## src/rtl/ped_crossing_if.sv

```systemverilog
// Lamp and pedestrian signals between the traffic-light side and the crossing
// controller. master = traffic/pedestrian side, slave = ped_crossing.
interface ped_crossing_if;
  logic red;
  logic orange;
  logic green;
  logic button;
  logic walk;
  logic dont_walk;
  logic flash;
  logic wait_lamp;
  logic fault;

  modport master (
    output red, orange, green, button,
    input  walk, dont_walk, flash, wait_lamp, fault
  );

  modport slave (
    input  red, orange, green, button,
    output walk, dont_walk, flash, wait_lamp, fault
  );
endinterface

```

## src/rtl/ped_crossing.sv

```systemverilog
// Pedestrian crossing controller: grants WALK only on a red-rise from the
// upstream traffic FSM, then a flashing clearance; illegal lamps latch FAULT.
module ped_crossing #(
  parameter int WALK_CYCLES  = 4,
  parameter int FLASH_CYCLES = 2
) (
  input  logic           clk,
  input  logic           reset,
  ped_crossing_if.slave  bus
);

  localparam int MAX_CYCLES = (WALK_CYCLES > FLASH_CYCLES) ? WALK_CYCLES : FLASH_CYCLES;
  localparam int CW         = $clog2(MAX_CYCLES + 1);

  typedef enum logic [2:0] {
    IDLE  = 3'd0,
    ARMED = 3'd1,
    WALK  = 3'd2,
    CLEAR = 3'd3,
    FAULT = 3'd4
  } state_t;

  state_t        state_q, state_d;
  logic [CW-1:0] cnt_q, cnt_d;
  logic          req_q, req_d;
  logic          red_q;
  logic          walk_q, walk_d;
  logic          dw_q, dw_d;
  logic          flash_q, flash_d;
  logic          fault_q, fault_d;

  logic lamp_ok, red_rise, eff_req;

  // Exactly one lamp lit; none or several is treated as an upstream failure.
  assign lamp_ok  = (bus.red ^ bus.orange ^ bus.green) & ~(bus.red & bus.orange & bus.green);
  assign red_rise = bus.red & ~red_q;
  assign eff_req  = req_q | bus.button;

  // NOTE: every sequential assignment is non-blocking so all registers update
  // from the same pre-edge values regardless of statement order.
  always_ff @(posedge clk or negedge reset) begin
    if (!reset) begin
      state_q <= IDLE;
      cnt_q   <= '0;
      req_q   <= 1'b0;
      red_q   <= 1'b1;
      walk_q  <= 1'b0;
      dw_q    <= 1'b1;
      flash_q <= 1'b0;
      fault_q <= 1'b0;
    end else begin
      state_q <= state_d;
      cnt_q   <= cnt_d;
      req_q   <= req_d;
      red_q   <= bus.red;
      walk_q  <= walk_d;
      dw_q    <= dw_d;
      flash_q <= flash_d;
      fault_q <= fault_d;
    end
  end

  // NOTE: each next-state variable defaults to its held value before the case,
  // so no path through this block can infer a latch.
  always_comb begin
    state_d = state_q;
    cnt_d   = cnt_q;
    req_d   = req_q;
    walk_d  = walk_q;
    dw_d    = dw_q;
    flash_d = flash_q;
    fault_d = fault_q;

    if (!lamp_ok) begin
      state_d = FAULT;
      fault_d = 1'b1;
      walk_d  = 1'b0;
      dw_d    = 1'b1;
      flash_d = 1'b0;
      req_d   = 1'b0;
    end else begin
      unique case (state_q)
        IDLE, ARMED: begin
          req_d = eff_req;
          // A press coinciding with the red-rise is granted on the same edge.
          if (eff_req && red_rise) begin
            state_d = WALK;
            cnt_d   = CW'(WALK_CYCLES - 1);
            walk_d  = 1'b1;
            dw_d    = 1'b0;
            req_d   = 1'b0;
          end else if (eff_req) begin
            state_d = ARMED;
          end
        end

        WALK: begin
          if (!bus.red || cnt_q == '0) begin
            state_d = CLEAR;
            cnt_d   = CW'(FLASH_CYCLES - 1);
            walk_d  = 1'b0;
            flash_d = 1'b1;
            dw_d    = 1'b1;
          end else begin
            cnt_d = cnt_q - CW'(1);
          end
        end

        CLEAR: begin
          req_d = eff_req;
          if (cnt_q == '0) begin
            state_d = eff_req ? ARMED : IDLE;
            dw_d    = 1'b1;
            flash_d = 1'b0;
          end else begin
            cnt_d = cnt_q - CW'(1);
            dw_d  = ~dw_q;
          end
        end

        FAULT: begin
          state_d = FAULT;
        end

        default: begin
          state_d = FAULT;
          fault_d = 1'b1;
          walk_d  = 1'b0;
          dw_d    = 1'b1;
          flash_d = 1'b0;
          req_d   = 1'b0;
        end
      endcase
    end
  end

  assign bus.walk      = walk_q;
  assign bus.dont_walk = dw_q;
  assign bus.flash     = flash_q;
  assign bus.wait_lamp = req_q;
  assign bus.fault     = fault_q;

endmodule

```

## src/flat_wrapper.sv

```systemverilog
// flat-port wrapper written by rule: the top's interface ports become plain ports
module ped_crossing_flat 
#(
  parameter int WALK_CYCLES  = 4,
  parameter int FLASH_CYCLES = 2
)
  (clk, reset, bus_red, bus_orange, bus_green, bus_button, bus_walk, bus_dont_walk, bus_flash, bus_wait_lamp, bus_fault);
  ped_crossing_if bus_i ();
  input  logic clk;
  input  logic reset;
  input wire logic [$bits(bus_i.red)-1:0] bus_red;
  input wire logic [$bits(bus_i.orange)-1:0] bus_orange;
  input wire logic [$bits(bus_i.green)-1:0] bus_green;
  input wire logic [$bits(bus_i.button)-1:0] bus_button;
  output wire logic [$bits(bus_i.walk)-1:0] bus_walk;
  output wire logic [$bits(bus_i.dont_walk)-1:0] bus_dont_walk;
  output wire logic [$bits(bus_i.flash)-1:0] bus_flash;
  output wire logic [$bits(bus_i.wait_lamp)-1:0] bus_wait_lamp;
  output wire logic [$bits(bus_i.fault)-1:0] bus_fault;
  assign bus_i.red = bus_red;
  assign bus_i.orange = bus_orange;
  assign bus_i.green = bus_green;
  assign bus_i.button = bus_button;
  assign bus_walk = bus_i.walk;
  assign bus_dont_walk = bus_i.dont_walk;
  assign bus_flash = bus_i.flash;
  assign bus_wait_lamp = bus_i.wait_lamp;
  assign bus_fault = bus_i.fault;
  ped_crossing #(.WALK_CYCLES(WALK_CYCLES), .FLASH_CYCLES(FLASH_CYCLES)) u_core (.clk(clk), .reset(reset), .bus(bus_i));
endmodule
```

## config.mk

```make
export PLATFORM = ihp-sg13g2
export DESIGN_NAME = ped_crossing_flat
export DESIGN_NICKNAME = d
export VERILOG_FILES = /design/src/rtl/ped_crossing_if.sv /design/src/rtl/ped_crossing.sv /design/src/flat_wrapper.sv
export SDC_FILE = /design/constraint.sdc
export NUM_CORES = 1
export LEC_CHECK = 0
export ABC_AREA = 1
export BUFFER_PORTS_ARGS = -buffer_cell sg13g2_buf_2
export CAP_MARGIN = 20
export CORE_AREA = 35 35 98 101
export CTS_CLUSTER_DIAMETER = 120
export DETAILED_ROUTE_END_ITERATION = 12
export DIE_AREA = 0 0 133 136
export SETUP_SLACK_MARGIN = 0.1
export SLEW_MARGIN = 25
export SYNTH_ARGS = -nofsm -noshare
export SYNTH_HDL_FRONTEND = slang
export SYNTH_SLANG_ARGS = --single-unit
```

## constraint.sdc

```tcl
create_clock -name clk -period 1.1 [get_ports clk]
set_input_delay 0.055 -clock clk [delete_from_list [all_inputs] [get_ports clk]]
set_output_delay 0.055 -clock clk [all_outputs]
set_load 0.005 [all_outputs]
```

==> impl_metrics.toml <==
[synthesis]
postSynthCellCount = 96
synth_top_cell_by_area = "dfrbpq_1"
yosysWarnings = 1
synth_area_per_cell_um2 = 13.4
synth_nets = 102
synth_top_area_share_pct = 45.8
netlist_top_cells_area = "dfrbpq_1 (46%), nand2_1 (15%), nand3_1 (6.4%)"
syn-cell-area_um2 = 1280
ys_types = 17
ys_seq_area_share_pct = 45.8
synth_seq_cells = 12

[cells_and_area]
layout-drive-gt1-share_pct = 28.1
insertedDiodeCount = 0
final_cells = 114
nets = 122
final_cell_mix = "nand2_1 (25), buf_2 (13), inv_1 (10), nand3_1 (9), dfrbpq_1 (9)"
fin_area_um2 = 1460
layout_commonest_cell = "nand2_1"
syn2layout_area_growth_pct = 13.6

[worst_hold_path]
min_from = "bus_red"
min_to = "u_core.red_q"
hold_depth = 2
hold_class = "in2reg"

[sta]
drv_fanout = 0
max_slew_margin_pct = 91.8
fin_setup_tns_ns = 0
layout_setup_ws_ns = 0.181
period_needed_ns = 0.919
hold_viol = 0
timing.fmax_mhz = 1090
setup_viol = 0
min_period_over_period_pct = 83.5
tightest_slew_ns = 0.206
rsz0062_at_grt = "no"
skew_ns = 0.00706
slew_viol_final = 0

[cts]
cts_root_buf = "buf_2"
clkLatencyLatePin_ns = 0.17
cts_tree = "done"
cts_hold_buffers = 0
clkTransAtPathRegs_ns = 0.07
cts.sinks = 12
cts_inserted_buffers = 3
cts_buffer_depth = 2
htreeDepth = 1

[global_routing]
grt_pass1_wl_um = 3650
track_usage_pct = 1.84
antenna_found_initial = 0
globalRoute.totalOverflow = 0
grt_max_degree = 8
grt_pass1_vias = 623

[worst_setup_path]
max_stage_delay_ns = 0.20
crit_type = "reg2reg"
required_ns = 1.14
rr_worst_depth = 7
cp-start-kind = "flop"
crit_fanout = 4
worst-r2r-setup-slack_ns = 0.18
worstPathArrival_ns = 0.96
cp_cell_sequence = "nor2_1, nor2_2, nor2_2, nor2_1, nand2_1, nand2_1, o21ai_1"
r2r_end = "u_core.bus.dont_walk"
cp_slowest_cell = "dfrbpq_1"
crit_path_end_kind = "flop"
r2r-start = "u_core.bus.wait_lamp"

[placed_design]
dp_cells = 110
place_hpwl_um = 1930
post-place-ws_ns = 0.101
gp_congestion = 0.473
placedInstanceArea_um2 = 1400
numPortBuffers = 10

[power_and_ir_drop]
power_density_nw_per_um2 = 520
vdd_drop_max_v = 0.00362
p_leak_uw = 0.152

[die]
initial_core_util_pct = 33.8
die-area_um2 = 18100
tapCellCount = 0
die_h_um = 136
die-width_um = 133
pin_count = 11
core-area_um2 = 3800
rows = 16

[route]
vias = 630
vias_per_cell = 5.53
drc = 0
drt_iter0_drc = 19
drt-wirelength-per-cell_um = 21.1
totalWireLength_um = 2400
firstDrtPassIters = 4
ant_nets = 0

[run]
cap_violations = 0

[run_status]
outcome = "finished clean"
area by class of cell:
type / count / area, µm²
clock buffers: 3 / 27.2
fillers: 245 / 2340
multi-input cells: 70 / 621
flip-flops and latches: 12 / 593
repair buffers: 15 / 127
inverters: 14 / 90.7
state kept, by name, indices dropped and copies added, names as in the netlist:
signal / count
u_core.bus.dont_walk: 1
u_core.bus.fault: 1
u_core.bus.flash: 1
u_core.bus.wait_lamp: 1
u_core.bus.walk: 1
u_core.cnt_q: 3
u_core.red_q: 1
u_core.state_q: 3
synth_stat cells, drive strengths merged:
library cell / n
nand2b: 3
a21oi: 7
inv: 14
xnor2: 2
nor2b: 1
dfrbpq: 12
nor2: 11
nand3: 9
nand2: 30
nor3: 3
o21ai: 4
timing repair:
| item | CTS | global route |
|---|---|---|
| pin swaps | 0 | 2 |
| endpoints found under the hold margin | 0 | 0 |
| setup buffers | 0 | 1 |
| gates resized for setup | 1 | 6 |
| setup endpoints to repair | 5 | 6 |
per-stage QoR:
stage | power, µW | util [%] | hold slack [ns]
final | 758 | 38.4 | 0.0259
after CTS | 763 | 37.7 | 0.0241
after detailed placement | 625 | 36.9 | 0.215
after global placement | 625 | 36.9 | 0.213
after global routing | 782 | 38.4 | 0.0137
after floorplan | 605 | - | 0.108
worst max-delay path: cells and delay by family, from the launching register on:
family	cells	cell delay [ns]
AO/OA/AOI/OAI	1	0.09
AND/OR/NAND/NOR	6	0.50
flip-flops	1	0.20
per-layer routing:
layer	up-vias	global-route usage, %	wire length [µm]
Metal1	348	-	-
Metal2	258	4.39	1290
Metal3	21	3.11	1010
Metal4	3	0	88
Metal5	-	0	13
worst max path at each step:
stage	from	to	slack, ns	cells past startpoint
2_1_floorplan	u_core.state_q[2]	u_core.state_q[0]	0.24	9
3_3_place_gp	u_core.state_q[2]	u_core.bus.flash	0.11	9
3_5_place_dp	u_core.state_q[2]	u_core.state_q[0]	0.10	9
4_1_cts	u_core.cnt_q[0]	u_core.cnt_q[1]	0.12	8
5_1_grt	u_core.state_q[1]	u_core.bus.flash	0.09	8
6_report	u_core.bus.wait_lamp	u_core.bus.dont_walk	0.18	7
logic make-up (layout without fill, tap and decap cells):
logic type	count (synthesis)	count (layout)	synth area share [%]
AND/OR/NAND/NOR	57	57	36.7
AO/OA/AOI/OAI	11	11	8.19
XOR/XNOR	2	2	2.26
flip-flops	12	12	45.8
buffers and inverters	14	32	7.06
power breakdown:
| part | internal (µW) | total, µW | switching (µW) |
|---|---|---|---|
| Clock | 54.7 | 144 | 89.0 |
| Sequential | 575 | 575 | 0.220 |
| Combinational | 12.4 | 39.7 | 27.3 |
(Power assumes the default switching activity.)
